The PDK used here is ASAP7 with modified .lib files: the timing, capacitance and power values were changed, while the .lef, .gds and wire RC files are unchanged. All results below are for the modified .lib, and differ from what the original PDK gives.

### src/rtl/snn_ctrl_pkg.sv
// Shared types and constants for the SNN inference controller.
package snn_ctrl_pkg;

  typedef enum logic [2:0] {
    IDLE,
    FETCH,
    EVAL,
    REQ,
    ACKLO,
    TICK,
    WAIT_DONE,
    DONE
  } ctrl_state_e;

  typedef enum logic [1:0] {
    HS_IDLE,
    HS_REQ,
    HS_ACKLO
  } hs_state_e;

  localparam int unsigned TO_CNT_W = 32;

  // Rate-code threshold increment per timestep: 2^pixel_bits / timesteps.
  function automatic int unsigned thr_step(input int unsigned pixel_bits,
                                           input int unsigned timesteps);
    return (32'd1 << pixel_bits) / timesteps;
  endfunction

endpackage

### src/rtl/snn_inference_controller_aer_tx.sv
// Four-phase AER sender: raises req with a latched address, drops it on ack, reports done once ack falls.
module aer_tx_handshake
  import snn_ctrl_pkg::*;
#(
  parameter int unsigned AW = 8
) (
  input  logic          i_clk,
  input  logic          i_rst_n,
  input  logic          i_start,
  input  logic [AW-1:0] i_addr,
  input  logic          i_ack,
  output logic          o_req,
  output logic [AW-1:0] o_addr,
  output logic          o_busy,
  output logic          o_done
);

  hs_state_e     r_state;
  logic          r_req;
  logic [AW-1:0] r_addr;
  logic          r_done;

  always_ff @(posedge i_clk or negedge i_rst_n) begin
    if (!i_rst_n) begin
      r_state <= HS_IDLE;
      r_req   <= 1'b0;
      r_addr  <= '0;
      r_done  <= 1'b0;
    end else begin
      r_done <= 1'b0;
      case (r_state)
        HS_IDLE: begin
          if (i_start) begin
            r_req   <= 1'b1;
            r_addr  <= i_addr;
            r_state <= HS_REQ;
          end
        end
        HS_REQ: begin
          if (i_ack) begin
            r_req   <= 1'b0;
            r_state <= HS_ACKLO;
          end
        end
        HS_ACKLO: begin
          if (!i_ack) begin
            r_done  <= 1'b1;
            r_state <= HS_IDLE;
          end
        end
        default: r_state <= HS_IDLE;
      endcase
    end
  end

  assign o_req  = r_req;
  assign o_addr = r_addr;
  assign o_busy = (r_state != HS_IDLE);
  assign o_done = r_done;

endmodule

### src/rtl/snn_inference_controller.sv
// Rate-coding SNN inference sequencer: scans pixels per timestep, emits AER spikes, captures the result.
// Optional watchdog in WAIT_DONE enabled by defining INF_TIMEOUT_EN.
module snn_inference_controller
  import snn_ctrl_pkg::*;
#(
  parameter int unsigned N              = 256,
  parameter int unsigned M              = 8,
  parameter int unsigned IMAGE_SIZE     = 256,
  parameter int unsigned PIXEL_BITS     = 8,
  parameter int unsigned TIMESTEPS      = 16,
  parameter int unsigned TIMEOUT_CYCLES = 65535
) (
  input  logic                          ACLK,
  input  logic                          ARESETN,
  input  logic                          NEW_IMAGE,
  output logic [$clog2(IMAGE_SIZE)-1:0] PIX_ADDR,
  input  logic [PIXEL_BITS-1:0]         PIX_DATA,
  output logic [M-1:0]                  AER_ADDR,
  output logic                          AER_REQ,
  input  logic                          AER_ACK,
  output logic                          SNN_TICK,
  input  logic                          SNN_DONE,
  input  logic [M-1:0]                  INFERED_DIGIT,
  output logic [M-1:0]                  RESULT_DIGIT,
  output logic                          RESULT_VALID,
  output logic                          BUSY,
  output logic                          TIMEOUT_ERR
);

  localparam int unsigned     PA_W      = $clog2(IMAGE_SIZE);
  localparam int unsigned     ST_W      = (TIMESTEPS > 1) ? $clog2(TIMESTEPS) : 1;
  localparam int unsigned     THR_STEP  = thr_step(PIXEL_BITS, TIMESTEPS);
  localparam logic [PA_W-1:0] LAST_PIX  = PA_W'(IMAGE_SIZE - 1);
  localparam logic [ST_W-1:0] LAST_STEP = ST_W'(TIMESTEPS - 1);

  ctrl_state_e     r_state;
  logic            r_new_d;
  logic [PA_W-1:0] r_pix_cnt;
  logic [ST_W-1:0] r_step;
  logic            r_tick;
  logic            r_busy;
  logic            r_valid;
  logic [M-1:0]    r_result;
`ifdef INF_TIMEOUT_EN
  logic [TO_CNT_W-1:0] r_to_cnt;
  logic                r_to_err;
`endif

  logic [PIXEL_BITS:0] w_thr;
  logic                w_spike;
  logic                w_last_pix;
  logic                w_hs_start;
  logic                w_hs_busy;
  logic                w_hs_done;
  logic [M-1:0]        w_aer_idx;

  // One extra bit keeps t*step from wrapping against full-scale pixel values.
  assign w_thr      = (PIXEL_BITS+1)'(32'(r_step) * THR_STEP);
  assign w_spike    = {1'b0, PIX_DATA} > w_thr;
  assign w_last_pix = (r_pix_cnt == LAST_PIX);
  assign w_hs_start = (r_state == EVAL) && w_spike && !w_hs_busy;
  assign w_aer_idx  = M'(r_pix_cnt);

  always_ff @(posedge ACLK or negedge ARESETN) begin
    if (!ARESETN) begin
      r_state   <= IDLE;
      r_new_d   <= 1'b0;
      r_pix_cnt <= '0;
      r_step    <= '0;
      r_tick    <= 1'b0;
      r_busy    <= 1'b0;
      r_valid   <= 1'b0;
      r_result  <= '0;
`ifdef INF_TIMEOUT_EN
      r_to_cnt  <= '0;
      r_to_err  <= 1'b0;
`endif
    end else begin
      r_new_d <= NEW_IMAGE;
      r_tick  <= 1'b0;
      case (r_state)
        IDLE: begin
          if (NEW_IMAGE && !r_new_d) begin
            r_pix_cnt <= '0;
            r_step    <= '0;
            r_valid   <= 1'b0;
            r_result  <= '0;
            r_busy    <= 1'b1;
            r_state   <= FETCH;
`ifdef INF_TIMEOUT_EN
            r_to_cnt  <= '0;
            r_to_err  <= 1'b0;
`endif
          end
        end
        FETCH: r_state <= EVAL;
        EVAL: begin
          if (w_spike) begin
            if (!w_hs_busy) r_state <= REQ;
          end else if (w_last_pix) begin
            r_tick  <= 1'b1;
            r_state <= TICK;
          end else begin
            r_pix_cnt <= r_pix_cnt + PA_W'(1);
            r_state   <= FETCH;
          end
        end
        REQ: begin
          if (AER_ACK) r_state <= ACKLO;
        end
        ACKLO: begin
          if (w_hs_done) begin
            if (w_last_pix) begin
              r_tick  <= 1'b1;
              r_state <= TICK;
            end else begin
              r_pix_cnt <= r_pix_cnt + PA_W'(1);
              r_state   <= FETCH;
            end
          end
        end
        TICK: begin
          r_pix_cnt <= '0;
          r_step    <= r_step + ST_W'(1);
          r_state   <= (r_step == LAST_STEP) ? WAIT_DONE : FETCH;
        end
        WAIT_DONE: begin
          if (SNN_DONE) begin
            r_result <= INFERED_DIGIT;
            r_valid  <= 1'b1;
            r_busy   <= 1'b0;
            r_state  <= DONE;
          end
`ifdef INF_TIMEOUT_EN
          else if (r_to_cnt == TO_CNT_W'(TIMEOUT_CYCLES - 1)) begin
            r_result <= '1;
            r_valid  <= 1'b1;
            r_to_err <= 1'b1;
            r_busy   <= 1'b0;
            r_state  <= DONE;
          end else begin
            r_to_cnt <= r_to_cnt + TO_CNT_W'(1);
          end
`endif
        end
        DONE: begin
          if (!NEW_IMAGE) r_state <= IDLE;
        end
        default: r_state <= IDLE;
      endcase
    end
  end

  aer_tx_handshake #(
    .AW (M)
  ) u_aer_tx (
    .i_clk   (ACLK),
    .i_rst_n (ARESETN),
    .i_start (w_hs_start),
    .i_addr  (w_aer_idx),
    .i_ack   (AER_ACK),
    .o_req   (AER_REQ),
    .o_addr  (AER_ADDR),
    .o_busy  (w_hs_busy),
    .o_done  (w_hs_done)
  );

  assign PIX_ADDR     = r_pix_cnt;
  assign SNN_TICK     = r_tick;
  assign RESULT_DIGIT = r_result;
  assign RESULT_VALID = r_valid;
  assign BUSY         = r_busy;
`ifdef INF_TIMEOUT_EN
  assign TIMEOUT_ERR  = r_to_err;
`else
  assign TIMEOUT_ERR  = 1'b0;
`endif

endmodule

### config.mk
export PLATFORM = asap7
export DESIGN_NAME = snn_inference_controller
export DESIGN_NICKNAME = d
export VERILOG_FILES = /design/src/rtl/snn_ctrl_pkg.sv /design/src/rtl/snn_inference_controller_aer_tx.sv /design/src/rtl/snn_inference_controller.sv
export SDC_FILE = /design/constraint.sdc
export NUM_CORES = 1
export LEC_CHECK = 0
export BUFFER_PORTS_ARGS = -buffer_cell BUFx2_ASAP7_75t_R
export CAP_MARGIN = 30
export CORE_ASPECT_RATIO = 1.4
export CORE_UTILIZATION = 50
export CORNER = TC
export CTS_BUF_LIST = BUFx8_ASAP7_75t_R
export DETAILED_ROUTE_END_ITERATION = 8
export PLACE_DENSITY = 0.71
export SLEW_MARGIN = 20
export SYNTH_ARGS = -nofsm -noshare
export SYNTH_HDL_FRONTEND = slang
export SYNTH_SLANG_ARGS = --single-unit
export TC_NLDM_LIB_FILES = /design/modified/asap7sc7p5t_AO_RVT_TT_nldm_211120.lib /design/modified/asap7sc7p5t_INVBUF_RVT_TT_nldm_220122.lib /design/modified/asap7sc7p5t_OA_RVT_TT_nldm_211120.lib /design/modified/asap7sc7p5t_SIMPLE_RVT_TT_nldm_211120.lib /design/modified/asap7sc7p5t_SEQ_RVT_TT_nldm_220123.lib
export TNS_END_PERCENT = 1
### constraint.sdc
# times in ps, capacitances in fF
create_clock -name ACLK -period 460 [get_ports ACLK]
set_clock_uncertainty 20 [all_clocks]
set_input_delay 46 -clock ACLK [delete_from_list [all_inputs] [get_ports ACLK]]
set_output_delay 46 -clock ACLK [all_outputs]
set_load 10 [all_outputs]
### asap7_excerpts/config.mk
# From asap7/config.mk (excerpt)
# A value set with ?= is a default, which the design's own settings replace.
export DONT_USE_CELLS          = *x1p*_ASAP7* *xp*_ASAP7*
export DONT_USE_CELLS          += SDF* ICG*
export IO_PLACER_H             ?= M4
export IO_PLACER_V             ?= M5
export MIN_ROUTING_LAYER       ?= M2
export MIN_CLK_ROUTING_LAYER   ?= M4
export MAX_ROUTING_LAYER       ?= M7
### asap7_excerpts/tech.lef
# From asap7/lef/asap7_tech_1x_201209.lef (excerpt)
LAYER M2
  TYPE ROUTING ;
  DIRECTION HORIZONTAL ;
  WIDTH 0.018 ;
  PITCH 0.045 0.036 ;
END M2
LAYER M3
  TYPE ROUTING ;
  DIRECTION VERTICAL ;
  PITCH 0.036 ;
  WIDTH 0.018 ;
END M3
LAYER M4
  TYPE ROUTING ;
  DIRECTION HORIZONTAL ;
  PITCH 0.048 ;
  WIDTH 0.024 ;
END M4
LAYER M5
  TYPE ROUTING ;
  DIRECTION VERTICAL ;
  PITCH 0.048 ;
  WIDTH 0.024 ;
END M5
LAYER M6
  TYPE ROUTING ;
  DIRECTION HORIZONTAL ;
  PITCH 0.064 ;
  WIDTH 0.032 ;
END M6
LAYER M7
  TYPE ROUTING ;
  DIRECTION VERTICAL ;
  PITCH 0.064 ;
  WIDTH 0.032 ;
  TYPE ROUTING ;
  DIRECTION VERTICAL ;
END M7
# From asap7/lef/asap7sc7p5t_28_R_1x_220121a.lef (excerpt)
SITE asap7sc7p5t
  CLASS CORE ;
  SIZE 0.054 BY 0.270 ;
END asap7sc7p5t
### asap7_excerpts/setRC.tcl
# From asap7/setRC.tcl (excerpt)
# kohm/um and fF/um, for estimates until the routed wires are extracted.
set_layer_rc -layer M2 -resistance 4.62311E-02 -capacitance 1.84542E-01
set_layer_rc -layer M3 -resistance 3.63251E-02 -capacitance 1.53955E-01
set_layer_rc -layer M4 -resistance 2.03083E-02 -capacitance 1.89434E-01
set_layer_rc -layer M5 -resistance 1.93005E-02 -capacitance 1.71593E-01
set_layer_rc -layer M6 -resistance 1.18619E-02 -capacitance 1.76146E-01
set_layer_rc -layer M7 -resistance 1.25311E-02 -capacitance 1.47030E-01
set_wire_rc -signal -resistance 3.23151E-02 -capacitance 1.73323E-01
set_wire_rc -clock -resistance 5.13971E-02 -capacitance 1.44549E-01
### asap7_excerpts/modified/cells.lib
/* modified .lib: these are not the original PDK's values */
/* Excerpt of the modified library that the flow read. It holds, for a selection of cell families,
   the type with the most instances after synthesis (run 1). Some cells of the worst setup path
   after synthesis (run 1) are included. Some of that path's arcs have their delay table, with only
   the index points near the path's slews and loads. Where several tables fit an arc's edges, the
   slowest sets its delay; tables that set no delay on this path are left out. Further tables are
   examples, with their first few index points only. Units and nominal conditions, the same in each
   file, are given once. Everything else is left out. */
/* /design/modified/asap7sc7p5t_AO_RVT_TT_nldm_211120.lib (modified) */
library (asap7sc7p5t_AO_RVT_TT_nldm_211120) {
  delay_model : table_lookup;
  capacitive_load_unit (1,ff);
  leakage_power_unit : "1pW";
  time_unit : "1ps";
  voltage_unit : "1V";
  input_threshold_pct_fall : 50;
  input_threshold_pct_rise : 50;
  nom_voltage : 0.7;
  output_threshold_pct_fall : 50;
  output_threshold_pct_rise : 50;
  slew_lower_threshold_pct_fall : 10;
  slew_lower_threshold_pct_rise : 10;
  slew_upper_threshold_pct_fall : 90;
  slew_upper_threshold_pct_rise : 90;
  lu_table_template (delay_template_7x7_x1) {
    variable_1 : input_net_transition;
    variable_2 : total_output_net_capacitance;
  }
  power_lut_template (power_template_7x7_x1) {
    variable_1 : input_transition_time;
    variable_2 : total_output_net_capacitance;
  }
  cell (AO21x1_ASAP7_75t_R) {
    area : 0.08748;
    leakage_power () {
      value : 229.319;
    }
    pin (Y) {
      direction : output;
      function : "(A1 * A2) + (B)";
      internal_power () {
        related_pin : "B";
        when : "(!A1 * !A2)";
        rise_power (power_template_7x7_x1) {
          index_1 ("5, 10, 20");
          index_2 ("0.72, 1.44");
          values ( \
            "0.115222, 0.119844", \
            "0.11048, 0.11484", \
            "0.105833, 0.109508" \
          );
        }
      }
    }
    pin (A1) {
      direction : input;
      capacitance : 0.483742;
    }
    pin (A2) {
      direction : input;
      capacitance : 0.495917;
    }
    pin (B) {
      direction : input;
      capacitance : 0.496541;
    }
  }
  cell (AOI21x1_ASAP7_75t_R) {
    area : 0.11664;
    pin (Y) {
      direction : output;
      function : "(!A1 * !B) + (!A2 * !B)";
      timing () {
        related_pin : "A2";
        timing_sense : negative_unate;
        timing_type : combinational;
        cell_rise (delay_template_7x7_x1) {
          index_1 ("10, 20");
          index_2 ("0.36, 0.72");
          values ( \
            "9.1845, 10.4622", \
            "11.2222, 12.7047" \
          );
        }
      }
    }
    pin (A1) {
      direction : input;
      capacitance : 0.967892;
    }
    pin (A2) {
      direction : input;
      capacitance : 0.838061;
    }
    pin (B) {
      direction : input;
      capacitance : 0.986902;
    }
  }
}
/* /design/modified/asap7sc7p5t_INVBUF_RVT_TT_nldm_220122.lib (modified) */
library (asap7sc7p5t_INVBUF_RVT_TT_nldm_211120) {
  lu_table_template (delay_template_7x7_x1) {
    variable_1 : input_net_transition;
    variable_2 : total_output_net_capacitance;
  }
  power_lut_template (power_template_7x7_x1) {
    variable_1 : input_transition_time;
    variable_2 : total_output_net_capacitance;
  }
  cell (BUFx2_ASAP7_75t_R) {
    area : 0.0729;
    leakage_power () {
      value : 315.144;
    }
    pin (Y) {
      direction : output;
      function : "A";
    }
    pin (A) {
      direction : input;
      capacitance : 0.502222;
    }
  }
  cell (BUFx3_ASAP7_75t_R) {
    area : 0.08748;
    pin (Y) {
      direction : output;
      function : "A";
      timing () {
        related_pin : "A";
        timing_sense : positive_unate;
        timing_type : combinational;
        cell_fall (delay_template_7x7_x1) {
          index_1 ("10, 20, 40");
          index_2 ("2.88, 5.76");
          values ( \
            "22.006, 26.0263", \
            "25.9329, 29.9309", \
            "32.6966, 36.8272" \
          );
        }
      }
    }
    pin (A) {
      direction : input;
      capacitance : 0.591815;
    }
  }
  cell (INVx1_ASAP7_75t_R) {
    area : 0.04374;
    leakage_power () {
      value : 110.503;
    }
    pin (Y) {
      direction : output;
      function : "!A";
      timing () {
        related_pin : "A";
        timing_sense : negative_unate;
        timing_type : combinational;
        cell_rise (delay_template_7x7_x1) {
          index_1 ("5, 10");
          index_2 ("0.72, 1.44");
          values ( \
            "9.39372, 13.3841", \
            "11.8311, 15.7976" \
          );
        }
      }
      internal_power () {
        related_pin : "A";
        rise_power (power_template_7x7_x1) {
          index_1 ("5, 10");
          index_2 ("0.72, 1.44");
          values ( \
            "0.133734, 0.137233", \
            "0.127861, 0.131162" \
          );
        }
      }
    }
    pin (A) {
      direction : input;
      capacitance : 0.545537;
    }
  }
}
/* /design/modified/asap7sc7p5t_OA_RVT_TT_nldm_211120.lib (modified) */
library (asap7sc7p5t_OA_RVT_TT_nldm_211120) {
  lu_table_template (delay_template_7x7_x1) {
    variable_1 : input_net_transition;
    variable_2 : total_output_net_capacitance;
  }
  cell (OA22x2_ASAP7_75t_R) {
    area : 0.1458;
    pin (Y) {
      direction : output;
      function : "(A1 * B1) + (A1 * B2) + (A2 * B1) + (A2 * B2)";
      timing () {
        related_pin : "A1";
        timing_sense : positive_unate;
        timing_type : combinational;
        when : "(!A2 * B1 * !B2)";
        cell_fall (delay_template_7x7_x1) {
          index_1 ("5, 10, 20");
          index_2 ("2.88, 5.76");
          values ( \
            "33.3391, 40.286", \
            "34.7765, 41.7252", \
            "37.7078, 44.6597" \
          );
        }
      }
    }
    pin (A1) {
      direction : input;
      capacitance : 0.55818;
    }
    pin (A2) {
      direction : input;
      capacitance : 0.59758;
    }
    pin (B1) {
      direction : input;
      capacitance : 0.510155;
    }
    pin (B2) {
      direction : input;
      capacitance : 0.565752;
    }
  }
  cell (OAI21x1_ASAP7_75t_R) {
    area : 0.11664;
    leakage_power () {
      value : 218.533;
    }
    pin (Y) {
      direction : output;
      function : "(!A1 * !A2) + (!B)";
    }
    pin (A1) {
      direction : input;
      capacitance : 1.13465;
    }
    pin (A2) {
      direction : input;
      capacitance : 0.971547;
    }
    pin (B) {
      direction : input;
      capacitance : 1.2757;
    }
  }
}
/* /design/modified/asap7sc7p5t_SIMPLE_RVT_TT_nldm_211120.lib (modified) */
library (asap7sc7p5t_SIMPLE_RVT_TT_nldm_211120) {
  lu_table_template (delay_template_7x7_x1) {
    variable_1 : input_net_transition;
    variable_2 : total_output_net_capacitance;
  }
  cell (AND2x4_ASAP7_75t_R) {
    area : 0.1458;
    pin (Y) {
      direction : output;
      function : "(A * B)";
      timing () {
        related_pin : "A";
        timing_sense : positive_unate;
        timing_type : combinational;
        cell_fall (delay_template_7x7_x1) {
          index_1 ("20, 40, 80");
          index_2 ("2.88, 5.76");
          values ( \
            "35.3916, 39.8325", \
            "44.9672, 49.4048", \
            "58.5741, 63.4844" \
          );
        }
      }
    }
    pin (A) {
      direction : input;
      capacitance : 1.13533;
    }
    pin (B) {
      direction : input;
      capacitance : 1.09492;
    }
  }
  cell (AND4x1_ASAP7_75t_R) {
    area : 0.10206;
    leakage_power () {
      value : 213.736;
    }
    pin (Y) {
      direction : output;
      function : "(A * B * C * D)";
    }
    pin (A) {
      direction : input;
      capacitance : 0.660028;
    }
    pin (B) {
      direction : input;
      capacitance : 0.613298;
    }
    pin (C) {
      direction : input;
      capacitance : 0.609727;
    }
    pin (D) {
      direction : input;
      capacitance : 0.630235;
    }
  }
  cell (MAJx2_ASAP7_75t_R) {
    area : 0.13122;
    leakage_power () {
      value : 448.341;
    }
    pin (Y) {
      direction : output;
      function : "(A * B) + (A * C) + (B * C)";
      timing () {
        related_pin : "A";
        timing_sense : positive_unate;
        timing_type : combinational;
        cell_rise (delay_template_7x7_x1) {
          index_1 ("5, 10");
          index_2 ("1.44, 2.88");
          values ( \
            "28.3484, 33.3788", \
            "30.2782, 35.2985" \
          );
        }
      }
    }
    pin (A) {
      direction : input;
      capacitance : 0.496023;
    }
    pin (B) {
      direction : input;
      capacitance : 0.935999;
    }
    pin (C) {
      direction : input;
      capacitance : 0.795978;
    }
  }
  cell (NAND2x1_ASAP7_75t_R) {
    area : 0.08748;
    leakage_power () {
      value : 138.678;
    }
    pin (Y) {
      direction : output;
      function : "(!A) + (!B)";
      timing () {
        related_pin : "A";
        timing_sense : negative_unate;
        timing_type : combinational;
        cell_rise (delay_template_7x7_x1) {
          index_1 ("5, 10");
          index_2 ("0.72, 1.44, 2.88");
          values ( \
            "13.4902, 17.3437, 24.8596", \
            "15.7203, 19.7002, 27.1911" \
          );
        }
      }
    }
    pin (A) {
      direction : input;
      capacitance : 0.930772;
    }
    pin (B) {
      direction : input;
      capacitance : 0.930911;
    }
  }
  cell (NOR2x1_ASAP7_75t_R) {
    area : 0.08748;
    leakage_power () {
      value : 185.462;
    }
    pin (Y) {
      direction : output;
      function : "(!A * !B)";
      timing () {
        related_pin : "A";
        timing_sense : negative_unate;
        timing_type : combinational;
        cell_rise (delay_template_7x7_x1) {
          index_1 ("5, 10");
          index_2 ("0.72, 1.44, 2.88");
          values ( \
            "12.06, 15.7057, 22.8878", \
            "14.0138, 17.6883, 24.9077" \
          );
        }
      }
    }
    pin (A) {
      direction : input;
      capacitance : 0.961306;
    }
    pin (B) {
      direction : input;
      capacitance : 0.976493;
    }
  }
  cell (OR3x1_ASAP7_75t_R) {
    area : 0.08748;
    leakage_power () {
      value : 236.1;
    }
    pin (Y) {
      direction : output;
      function : "(A) + (B) + (C)";
    }
    pin (A) {
      direction : input;
      capacitance : 0.544188;
    }
    pin (B) {
      direction : input;
      capacitance : 0.508817;
    }
    pin (C) {
      direction : input;
      capacitance : 0.50908;
    }
  }
  cell (OR5x1_ASAP7_75t_R) {
    area : 0.11664;
    pin (Y) {
      direction : output;
      function : "(A) + (B) + (C) + (D) + (E)";
      timing () {
        related_pin : "D";
        timing_sense : positive_unate;
        timing_type : combinational;
        cell_fall (delay_template_7x7_x1) {
          index_1 ("10, 20, 40");
          index_2 ("0.72, 1.44, 2.88");
          values ( \
            "42.1598, 46.34, 53.0136", \
            "44.0191, 48.1828, 54.8794", \
            "47.2844, 51.4603, 58.1372" \
          );
        }
      }
    }
    pin (A) {
      direction : input;
      capacitance : 0.475328;
    }
    pin (B) {
      direction : input;
      capacitance : 0.432094;
    }
    pin (C) {
      direction : input;
      capacitance : 0.430566;
    }
    pin (D) {
      direction : input;
      capacitance : 0.431145;
    }
    pin (E) {
      direction : input;
      capacitance : 0.465468;
    }
  }
  cell (TIEHIx1_ASAP7_75t_R) {
    area : 0.04374;
    leakage_power () {
      value : 1.94657;
    }
    pin (H) {
      direction : output;
      function : "1";
    }
  }
  cell (XOR2x1_ASAP7_75t_R) {
    area : 0.17496;
    leakage_power () {
      value : 413.086;
    }
    pin (Y) {
      direction : output;
      function : "(A * !B) + (!A * B)";
      timing () {
        related_pin : "A";
        timing_sense : positive_unate;
        timing_type : combinational;
        when : "!B";
        cell_fall (delay_template_7x7_x1) {
          index_1 ("40, 80");
          index_2 ("0.72, 1.44");
          values ( \
            "48.7899, 51.9329", \
            "59.4421, 62.8209" \
          );
        }
      }
    }
    pin (A) {
      direction : input;
      capacitance : 1.33672;
    }
    pin (B) {
      direction : input;
      capacitance : 1.33987;
    }
  }
}
/* /design/modified/asap7sc7p5t_SEQ_RVT_TT_nldm_220123.lib (modified) */
library (asap7sc7p5t_SEQ_RVT_TT_nldm_220123) {
  lu_table_template (delay_template_7x7) {
    variable_1 : input_net_transition;
    variable_2 : total_output_net_capacitance;
  }
  power_lut_template (passive_power_template_7x1) {
    variable_1 : input_transition_time;
  }
  cell (DFFASRHQNx1_ASAP7_75t_R) {
    area : 0.37908;
    leakage_power () {
      value : 565.568;
    }
    pin (QN) {
      direction : output;
      function : "IQN";
      timing () {
        related_pin : "CLK";
        timing_sense : non_unate;
        timing_type : rising_edge;
        cell_fall (delay_template_7x7) {
          index_1 ("5, 10, 20");
          index_2 ("2.88, 5.76");
          values ( \
            "104.857, 125.807", \
            "107.555, 128.504", \
            "112.798, 133.751" \
          );
        }
      }
    }
    pin (CLK) {
      direction : input;
      capacitance : 0.402722;
      internal_power () {
        when : "(!D * !RESETN * !SETN * !QN)";
        rise_power (passive_power_template_7x1) {
          index_1 ("5, 10");
          values ( \
            "0.277695, 0.274672" \
          );
        }
      }
    }
    pin (D) {
      direction : input;
      capacitance : 0.488661;
    }
    pin (RESETN) {
      direction : input;
      capacitance : 0.643617;
    }
    pin (SETN) {
      direction : input;
      capacitance : 0.939122;
    }
    ff (IQN,IQNN) {
      clear : "!SETN";
      clocked_on : "CLK";
      next_state : "!D";
      preset : "!RESETN";
    }
  }
}
The following results are with the modified .lib, not the original.
==> After elaboration in Yosys (flattened, before gate mapping) <==
Index checks and enable logic that the tools add are counted.
{ "totals": {"output_inout_bits": 29, "inputBits": 21, "word_cells": 93, "regBits": 39} }
{ "op_classes": {"mux": 38, "n_lt_le_gt_ge": 1, "eq_ne": 21, "addsub": 2, "n_reduce_logical": 19} }
{ "op_table": {"columns": ["operator", "n"], "rows": [
  ["2-to-1 mux 8 bit", 5],
  ["case mux 8 bit (4 select lines)", 1],
  ["2-to-1 mux 3 bit", 9],
  ["case mux 3 bit (8 select lines)", 1],
  ["case mux 8 bit (2 select lines)", 1],
  ["inequality test 2 bit, second input constant", 7],
  ["equality test 3 bit, second input constant", 4],
  ["2-to-1 mux 1 bit", 11],
  ["AND reduction 3 bit", 3],
  ["adder 8 x 1 -> 8 bit, second input constant", 1],
  ["equality test 8 bit, second input constant", 1],
  ["greater-than comparator 8 bit", 1],
  ["case mux 1 bit (2 select lines)", 4],
  ["case mux 4 bit (2 select lines)", 1],
  ["nonzero test 2 bit", 4],
  ["equality test 3 x 2 -> 1 bit, second input constant", 2],
  ["2-to-1 mux 2 bit", 3],
  ["case mux 2 bit (3 select lines)", 1],
  ["AND reduction 6 bit", 1],
  ["adder 4 x 1 -> 4 bit, second input constant", 1],
  ["equality test 4 bit, second input constant", 1],
  ["2-to-1 mux 4 bit", 1],
  ["inequality test 2 x 1 -> 1 bit, second input constant", 2],
  ["AND reduction 2 bit", 2],
  ["other kinds (10)", 13]
]} }

==> Depth between registers and ports, before layout <==
Gate-level depths: netlist (run 1).
{ "depth": {"ltp_word": 5, "mapped_depth": 8, "depth_no_buf": 6} }

==> Hierarchy <==
A second synthesis (run 1) with hierarchy kept.
{ "hier_totals": {"hier_cells": 246, "hier_area_um2": 34.292} }
{ "by_module_without_submodules": {"columns": ["mod", "n_inst", "seq_area_each_um2", "area_each_um2", "cells_each"], "rows": [
  ["snn_inference_controller", 1, 10.235, 25.617, 191],
  ["aer_tx_handshake", 1, 4.549, 8.675, 55]
]} }

==> Least setup slack after synthesis (run 1) <==
OpenSTA, ideal clock, no wires.
{ "synth_timing": {"kind": "flip-flop to flip-flop", "start": "register r_step[3]", "end": "register r_pix_cnt[7], in the netlist PIX_ADDR[7]", "period_less_slack_ps": 442.4, "slack_ps": 17.6, "path_stages_with_launch": 8, "t_arrival_ps": 382.9, "n_path_buf": 1, "required_time_ps": 400.5, "setup_time_ps": 39.5, "path_cell_list": "DFFASRHQNx1 -> XOR2x1 -> OA211x2 -> OA22x2 -> AND2x4 -> BUFx3 -> OR5x1 -> AOI21x1"} }
{ "synth_via": {"elab_chain_cells": 3} }
{ "synth_rtl": {"columns": ["element", "line", "source"], "rows": [
  ["start, declared", "snn_inference_controller.sv:39", "logic [ST_W-1:0] r_step;"],
  ["start signal, assigned", "snn_inference_controller.sv:124", "r_step <= r_step + ST_W'(1);"],
  ["greater-than comparator 8 bit", "snn_inference_controller.sv:59", "assign w_spike = {1'b0, PIX_DATA} > w_thr;"],
  ["inequality test 2 bit (no source line)", null, null],
  ["AND reduction 4 bit (no source line)", null, null],
  ["end signal, assigned", "snn_inference_controller.sv:104", "r_pix_cnt <= r_pix_cnt + PA_W'(1);"],
  ["end signal, assigned", "snn_inference_controller.sv:117", "r_pix_cnt <= r_pix_cnt + PA_W'(1);"],
  ["end, declared", "snn_inference_controller.sv:38", "logic [PA_W-1:0] r_pix_cnt;"]
]} }
No other way between the ends.
A chain may end at the register's enable or synchronous reset.

==> Worst setup path after layout (run 1) <==
{ "layout_timing": {"start": "register r_step[2]", "end": "register r_pix_cnt[5], in the netlist PIX_ADDR[5]"} }
Same word-level chain as after synthesis.

==> Cells and area after synthesis (run 1), for the excerpt's cell types <==
{ "synth_cells_by_type": {"columns": ["cell", "n", "area_um2"], "rows": [
  ["DFFASRHQNx1", 39, 14.784],
  ["INVx1", 37, 1.618],
  ["AO21x1", 16, 1.400],
  ["NAND2x1", 14, 1.225],
  ["BUFx2", 13, 0.948],
  ["AOI21x1", 12, 1.400],
  ["OAI21x1", 10, 1.166],
  ["AND4x1", 9, 0.919],
  ["OR3x1", 9, 0.787],
  ["OR5x1", 4, 0.467],
  ["BUFx3", 4, 0.350],
  ["NOR2x1", 4, 0.350],
  ["XOR2x1", 2, 0.350],
  ["AND2x4", 2, 0.292],
  ["OA22x2", 2, 0.292],
  ["MAJx2", 1, 0.131],
  ["TIEHIx1", 1, 0.044],
  ["other types (21)", 58, 6.503],
  ["total", 237, 33.024]
]} }

==> Slew, load and delay along the worst setup path after synthesis (run 1) <==
OpenSTA, ideal clock, no wires.
{ "synth_path_start": {"kind": "flip-flop to flip-flop", "launch_clock_arrival_ps": 0.0} }
{ "synth_arcs": {"columns": ["cell", "arc", "edge_in_out", "in_slew_ps", "load_fF", "cell_delay_ps", "out_arrival_ps"], "rows": [
  ["DFFASRHQNx1", "CLK to QN", "rise to fall", 0.0, 4.14, 111.3, 111.3],
  ["XOR2x1", "A to Y", "fall to fall", 72.0, 1.29, 60.0, 171.3],
  ["OA211x2", "B to Y", "fall to fall", 37.3, 0.56, 51.8, 223.0],
  ["OA22x2", "A1 to Y", "fall to fall", 14.7, 4.38, 39.8, 262.8],
  ["AND2x4", "A to Y", "fall to fall", 25.3, 2.29, 37.0, 299.8],
  ["BUFx3", "A to Y", "fall to fall", 14.1, 5.75, 27.6, 327.4],
  ["OR5x1", "D to Y", "fall to fall", 18.7, 0.84, 44.5, 371.9],
  ["AOI21x1", "A2 to Y", "fall to rise", 16.5, 0.49, 11.0, 382.9]
]} }
{ "synth_path_end": {"t_arrival_ps": 382.9, "required_time_ps": 400.5, "slack_ps": 17.6} }

The following results are with the modified .lib, not the original.
==> reports/qor.txt, run 1 <==
Post-synthesis adder-cell area fraction -> 0.397%
Number of setup violations in the final report -> 0
Gpl congestion -> 0.567
Crit start category -> flop
M4 GRT Util -> 2.06%
CP Capture Type -> flop
Hold_sp -> SNN_DONE
Critical path required time -> 459 ps
Worst-Margin Slew -> 170 ps
RSZ-0062 raised after global routing -> false
Syn. warnings -> 1
Fin. max-slew vios -> 0
Max-Cap Viols -> 0
Avg Inst Size Synth -> 0.139 um2
CTS Buf Count -> 5
Synth area leader -> DFFASRHQNx1
CP Launch Point -> r_step[2]
Top_reg_cell synth -> DFFASRHQNx1
PwrDens -> 14600 nW/um2
Layout cell share with drive strength beyond 1 -> 35.5%
Post-Synthesis Cells -> 237
Root Driver -> BUFx8
WL per Instance -> 1.53 um
Initial DRC count -> 47
Pleak -> 0.0597 uW
CP Cell Sequence -> XOR2x1, OA211x2, OA22x2, AOI221x1, NAND2x2, OAI21x1
CP max stage delay -> 102 ps
ANT cells -> 0
Wirelength, routed -> 625 um
Critical path fanouts, max -> 6
Post-synth ARST share -> 100%
Post-route cell area -> 41.8 um2
M3 Track Usage GR -> 18.1%
M3 Wirelength -> 349 um
First-pass GRT wire length -> 1040 um
Vias/cell -> 5.98
Largest family of logic cells by synthesized area -> compound AO/OA/AOI/OAI gates
Vias in the first global route -> 2377
Busiest layer in global routing -> M3
Synth top area cells -> DFFASRHQNx1 (45%), INVx1 (4.9%), AO21x1 (4.2%), AOI21x1 (4.2%), NAND2x1 (3.7%)
Layout Nets -> 359
Synthesized-area fraction occupied by xor and xnor cells -> 3.00%
Peak VDD IR -> 3210 uV
Core area -> 64.3 um2
CP max stage cell -> DFFASRHQNx1
All-layer global routing usage -> 7.76%
DRT M2 WL -> 202 um
Core Rows -> 35
Final Hold Fails -> 0
CTS clock-pin slew for the worst setup and hold paths -> 15 ps
Rel. slew slack -> 46.8%
Share of the synthesized area in the top cell type -> 44.8%
Maximum clock rate -> 2.36 GHz
Crit path kind -> reg2reg
Pre-antenna DRT Iters -> 3
Total Neg Setup Slack -> 0 ps
Post-DP HPWL -> 475 um
Clock sink total -> 39
R2R Path Start -> r_step[2]
Worst Hold Class -> in2reg
Yosys cell types -> 38
PortBufs -> 48
Sequential share of the synthesized area -> 44.8%
Detailed-route via count -> 2441
Arrival time worst endpoint -> 422 ps
Total power -> 609 uW
Die X -> 8.87 um
Die Height -> 11.6 um
Area grow syn2layout -> 26.5%
DRT antenna net count -> 0
Synth Register Bits -> 39
Fin crit period -> 423 ps
Max clock buf depth -> 2
Finished Core Util -> 65.0%
Run status -> complete, no violations
Die footprint -> 103 um2
DRC viols -> 0
M4 wire length -> 45 um
Starting Density -> 51.4%
# H-tree levels -> 2
Worst skew pair latency -> 50 ps
M2 Track Usage GR -> 14.4%
Pre-CTS setup slack -> 38.1 ps
Largest net degree at the start of global routing -> 40
Compound-cell area share of the yosys netlist -> 21.5%
Reg2reg setup slack -> 37 ps
Cell Area, Synth -> 33.0 um2
Placed Area -> 39.9 um2
CTS tree -> built
Fill count -> 390
Crit share post-route -> 92.0%
Worst Setup Slack, final -> 37.0 ps
Total grt overflow -> 0
Simple-Gate Fraction of Synth Area -> 19.8%
Num ports -> 50
-- logic make-up (layout without fill, tap and decap cells) --
group / after synthesis / count (layout)
AND/OR/NAND/NOR: 67 / 67
adder cells (fa/ha/maj): 1 / 1
flip-flops: 39 / 39
AO/OA/AOI/OAI: 64 / 64
other: 2 / 40
XOR/XNOR: 6 / 6
buffers and inverters: 58 / 121
-- cell type report --
class | count | area [um2] | area share (%)
multi-input combinational | 138 | 14.8 | 35.3
tie | 40 | 1.75 | 4.19
timing repair buffer | 76 | 5.77 | 13.8
inverter | 38 | 1.68 | 4.01
tap | 70 | 2.04 | 4.88
clock buffer | 5 | 0.875 | 2.09
clock inverter | 2 | 0.117 | 0.279
sequential | 39 | 14.8 | 35.4
-- layout by cell type, fill, tap and decap left out, types with 2 or more instances in the layout --
cell type and n:
OR4x1 3, OA22x2 2, AND4x1 9, BUFx8 5, DFFASRHQNx1 39, NAND2x1 14, AND3x1 5, XOR2x2 2
AOI21x1 12, XOR2x1 2, OAI21x1 10, BUFx3 16, OA21x2 8, NOR2x1 4, AO32x1 7, TIEHIx1 39
OR3x1 9, INVx1 38, OA211x2 6, AND2x4 2, BUFx2 60, AO21x1 16, AND2x2 6, OR2x2 6
OR5x1 4, XNOR2x2 2
-- metal layers --
layer	up-vias	share of wire (%)
M2	1349	32
M1	956	-
M3	105	56
M5	0	4.3
M6	0	0
M4	31	7.2
M7	-	0
-- synthesized netlist by cell type, drive strengths merged, types with 2 or more instances --
| cell type | count |
|---|---|
| AO21 | 16 |
| OA22 | 2 |
| INV | 38 |
| OA21 | 8 |
| NAND2 | 15 |
| AND2 | 8 |
| XNOR2 | 2 |
| OR2 | 6 |
| OR5 | 4 |
| OAI21 | 10 |
| AND4 | 9 |
| BUF | 20 |
| XOR2 | 4 |
| OR4 | 4 |
| NOR2 | 4 |
| AOI21 | 12 |
| OA211 | 6 |
| AND3 | 5 |
| DFFASRHQN | 39 |
| AO32 | 7 |
| OR3 | 9 |
-- timing repair --
| action | in CTS | in global routing |
|---|---|---|
| gates resized for setup | 0 | 0 |
| hold endpoints to repair | 48 | 2 |
| setup buffers | 0 | 0 |
| hold buffers | 11 | 1 |
-- state kept, by name (all words and copies together), names as in the netlist --
| name | cells |
|---|---|
| RESULT_DIGIT | 8 |
| r_step | 4 |
| SNN_TICK | 1 |
| r_state | 3 |
| PIX_ADDR | 8 |
| u_aer_tx.o_addr | 8 |
| u_aer_tx.o_done | 1 |
| BUSY | 1 |
| u_aer_tx.o_req | 1 |
| RESULT_VALID | 1 |
| r_new_d | 1 |
| u_aer_tx.r_state | 2 |
-- critical path: cells and delay by family, from the launching register on --
| family | cells | cell delay, ps |
|---|---|---|
| AO/OA/AOI/OAI | 4 | 168 |
| XOR/XNOR | 1 | 55 |
| flip-flops | 1 | 102 |
| AND/OR/NAND/NOR | 1 | 44 |
-- per-stage QoR --
step	std cells	hold slack (ps)
2_1_floorplan	275	-7.01
3_5_place_dp	389	32.9
5_1_grt	408	3.12
3_3_place_gp	389	32.4
6_report	408	2.56
4_1_cts	407	0.185
-- report_power, final --
group	total [uW]	leakage [uW]	switching [uW]	internal, uW
clock	61.8	0.00298	29.8	32.0
combinational	381	0.0442	236	145
sequential	166	0.0126	19.7	146
-- final timing paths --
| kind | endpoint | cells past startpoint |
|---|---|---|
| setup / recovery | PIX_ADDR[5] | 6 |
| hold / removal | RESULT_DIGIT[7] | 2 |
| setup reg to reg | PIX_ADDR[5] | 6 |
| hold reg to reg | u_aer_tx.o_addr[4] | 1 |
| max in group asynchronous | RESULT_DIGIT[5] | 3 |
| min in group asynchronous | r_step[0] | 3 |
(Power assumes the default switching activity.)
==> run 2, diff against run 1 <==
--- a/config.mk
+++ b/config.mk
@@ -12,6 +12,7 @@
 export CORNER = TC
 export CTS_BUF_LIST = BUFx8_ASAP7_75t_R
 export DETAILED_ROUTE_END_ITERATION = 8
+export HOLD_SLACK_MARGIN = 12.0
 export PLACE_DENSITY = 0.71
 export SLEW_MARGIN = 20
 export SYNTH_ARGS = -nofsm -noshare
==> constraint.sdc (replaced) <==
# times in ps, capacitances in fF
create_clock -name ACLK -period 498 [get_ports ACLK]
set_clock_uncertainty 20 [all_clocks]
set_input_delay 49.8 -clock ACLK [delete_from_list [all_inputs] [get_ports ACLK]]
set_output_delay 49.8 -clock ACLK [all_outputs]
set_load 10 [all_outputs]
The following results are with the modified .lib, not the original.
==> run 2 against run 1 <==
Net effect:
- critical path depth rose by 1
- first-iteration DRC count fell by 26%
- routed wire length rose by 2.1%
- cell area rose by 2.0%
- count of clock-buffer cells in the layout did not move
- worst setup slack improved by 26 ps
- sequential power fell by 6%
- via count rose by 1.8%
- core utilization rose by 1.3 points
- sequential share of layout area fell by 0.69 points
- cell count rose by 2.9%
- flip-flop and latch count did not move
- critical path type unchanged
- critical endpoint is now RESULT_DIGIT[4]
==> reports/qor.txt, run 2 (synthesis gave the netlist of run 1 again) <==
Run status -> complete, no violations
DRT M2 WL -> 211 um (+4.5%)
Initial DRC count -> 35 (-26%)
PwrDens -> 13300 nW/um2 (-8.4%)
Crit share post-route -> 87.4% (-4.6 points)
CTS tree -> built
Die Height -> 11.6 um (unchanged)
DP Cell Count -> 386 (-0.77%)
Pre-antenna DRT Iters -> 4 (+1)
CP Cell Sequence -> BUFx3, INVx2, AND3x1, AND2x2, NOR2x1, AO32x1, BUFx2
Gpl congestion -> 0.567 (+0.11%)
Layout Nets -> 370 (+3.1%)
Core Rows -> 35 (unchanged)
Detailed-route via count -> 2486 (+1.8%)
Clock sink total -> 39 (unchanged)
Fill count -> 395 (+1.3%)
Layout cell share with drive strength beyond 1 -> 37.7% (+2.2 points)
Fin crit period -> 435 ps (+12.2 ps)
CP Launch Point -> r_state[2]
Rel. slew slack -> 47.0% (+0.19 points)
CP max stage delay -> 117 ps (+15 ps)
Vias in the first global route -> 2384 (+0.29%)
M4 GRT Util -> 2.10% (+0.040 points)
DRT antenna net count -> 0 (unchanged)
PortBufs -> 48 (unchanged)
Wirelength, routed -> 638 um (+2.1%)
CTS Buf Count -> 5 (unchanged)
RSZ-0062 raised after global routing -> false
Maximum clock rate -> 2.30 GHz (-2.8%)
Pleak -> 0.0613 uW (+2.7%)
Critical path required time -> 524 ps (+65 ps)
Post-CTS sizing -> 0 (unchanged)
Arrival time worst endpoint -> 461 ps (+39 ps)
M4 wire length -> 50 um (+11%)
M2 Track Usage GR -> 15.7% (+1.3 points)
Die footprint -> 103 um2 (unchanged)
Peak VDD IR -> 2790 uV (-13%)
R2R Path Start -> r_state[2]
Fin. max-slew vios -> 0 (unchanged)
Net Sw Frac -> 46.8% (-0.11 points)
Sw power -> 266 uW (-6.8%)
Area grow syn2layout -> 29.0%
Vias/cell -> 5.92 (-1.1%)
Crit start category -> flop
P_int -> 302 uW (-6.4%)
Worst-Margin Slew -> 170 ps (-0.616 ps)
All-layer global routing usage -> 7.94% (+0.19 points)
Critical path fanouts, max -> 10 (+4)
Post-CTS Setup Inserts -> 0 (unchanged)
Clock network power share -> 10.4% (+0.3 points)
CP Buf/Inv Count -> 3 (+3)
CP Capture Type -> flop
Total grt overflow -> 0 (unchanged)
M3 Track Usage GR -> 18.0% (-0.12 points)
Hold_sp -> NEW_IMAGE
Cell family with most CP delay -> simple AND/OR/NAND/NOR gates
# H-tree levels -> 2 (unchanged)
Crit path kind -> reg2reg
Finished Core Util -> 66.3% (+1.3 points)
Total Neg Setup Slack -> 0 ps (unchanged)
Core area -> 64.3 um2 (unchanged)
Starting Density -> 51.4% (unchanged)
Worst skew pair latency -> 51 ps (about the same)
Sequential power share -> 27.5% (+0.2 points)
Final Hold Fails -> 0 (unchanged)
CTS clock-pin slew for the worst setup and hold paths -> 18 ps (+2 ps)
ANT cells -> 0 (unchanged)
Busiest layer in global routing -> M3
Number of setup violations in the final report -> 0 (unchanged)
Post-DP HPWL -> 475 um (unchanged)
WL per Instance -> 1.52 um (-0.84%)
Die X -> 8.87 um (unchanged)
Max clock buf depth -> 2 (unchanged)
Commonest cells after routing, fill and taps aside -> BUFx2 (74), DFFASRHQNx1 (39), TIEHIx1 (39)
Num ports -> 50 (unchanged)
DRC viols -> 0 (unchanged)
Finished Layout Cells -> 420 (+2.9%)
M3 Wirelength -> 346 um (-0.86%)
CP max stage cell -> DFFASRHQNx1
Comb pwr share -> 62.1% (-0.5 points)
Root Driver -> BUFx8
Max-Cap Viols -> 0 (unchanged)
Largest net degree at the start of global routing -> 40 (unchanged)
Leading cell type in the layout, fill and taps excluded -> BUFx2
First-pass GRT wire length -> 1060 um (+2.5%)
Worst Hold Class -> in2reg
-- run 2: power groups by stage --
stage	logic [uW]	clock network [uW]	registers (uW)
after detailed placement	344	0	159
after global placement	342	0	158
after CTS	354	60.3	156
final	353	59.4	156
after floorplan	306	0	156
after global routing	367	62.9	159
-- run 2: final timing paths --
kind / endpoint / slack [ps] / cells past startpoint
min in group asynchronous: r_step[0] / 15 / 3
min: r_new_d / 14 / 3
min reg2reg: u_aer_tx.o_addr[4] / 61 / 1
max reg2reg: RESULT_DIGIT[4] / 63 / 7
max: RESULT_DIGIT[4] / 63 / 7
max in group asynchronous: SNN_TICK / 396 / 3
-- run 2: final cells by class --
type                    instances  area (um2)  share of cell area [%]
clock buffers                   5       0.875                    2.05
clock inverters                 3       0.190                   0.445
inverters                      38        1.68                    3.93
multi-input cells             138        14.8                    34.7
flip-flops and latches         39        14.8                    34.7
well taps                      70        2.04                    4.79
tie cells                      40        1.75                    4.11
repair buffers                 87        6.53                    15.3
-- run 2: timing repair --
action	4_1_cts	5_1_grt
endpoints found under the setup margin	0	0
endpoints found under the hold margin	48	0
hold buffers	26	0
-- run 2: through the flow --
step / setup WS, ps / area [um2] / power (uW) / hold slack, ps
after floorplan: 55.6 / 34.7 / 461 / -3.21
after CTS: 65.4 / 42.6 / 570 / 16.2
after global placement: 69.6 / 39.7 / 500 / 36.7
after detailed placement: 66.3 / 39.7 / 503 / 37.2
final: 62.8 / 42.6 / 569 / 14.3
after global routing: 48.0 / 42.6 / 589 / 14.5
-- run 2: routing by layer --
metal / part of all wire (%) / vias to the layer above
M7: 0 / -
M6: 0 / 0
M5: 4.5 / 0
M4: 7.8 / 33
M3: 54 / 128
M2: 33 / 1346
M1: - / 979
-- run 2: worst register-to-register path, stage by stage, from the launching register on --
cell         delay, ps
DFFASRHQNx1        117
BUFx3               42
INVx2               30
AND3x1              77
AND2x2              53
NOR2x1              32
AO32x1              39
BUFx2               20
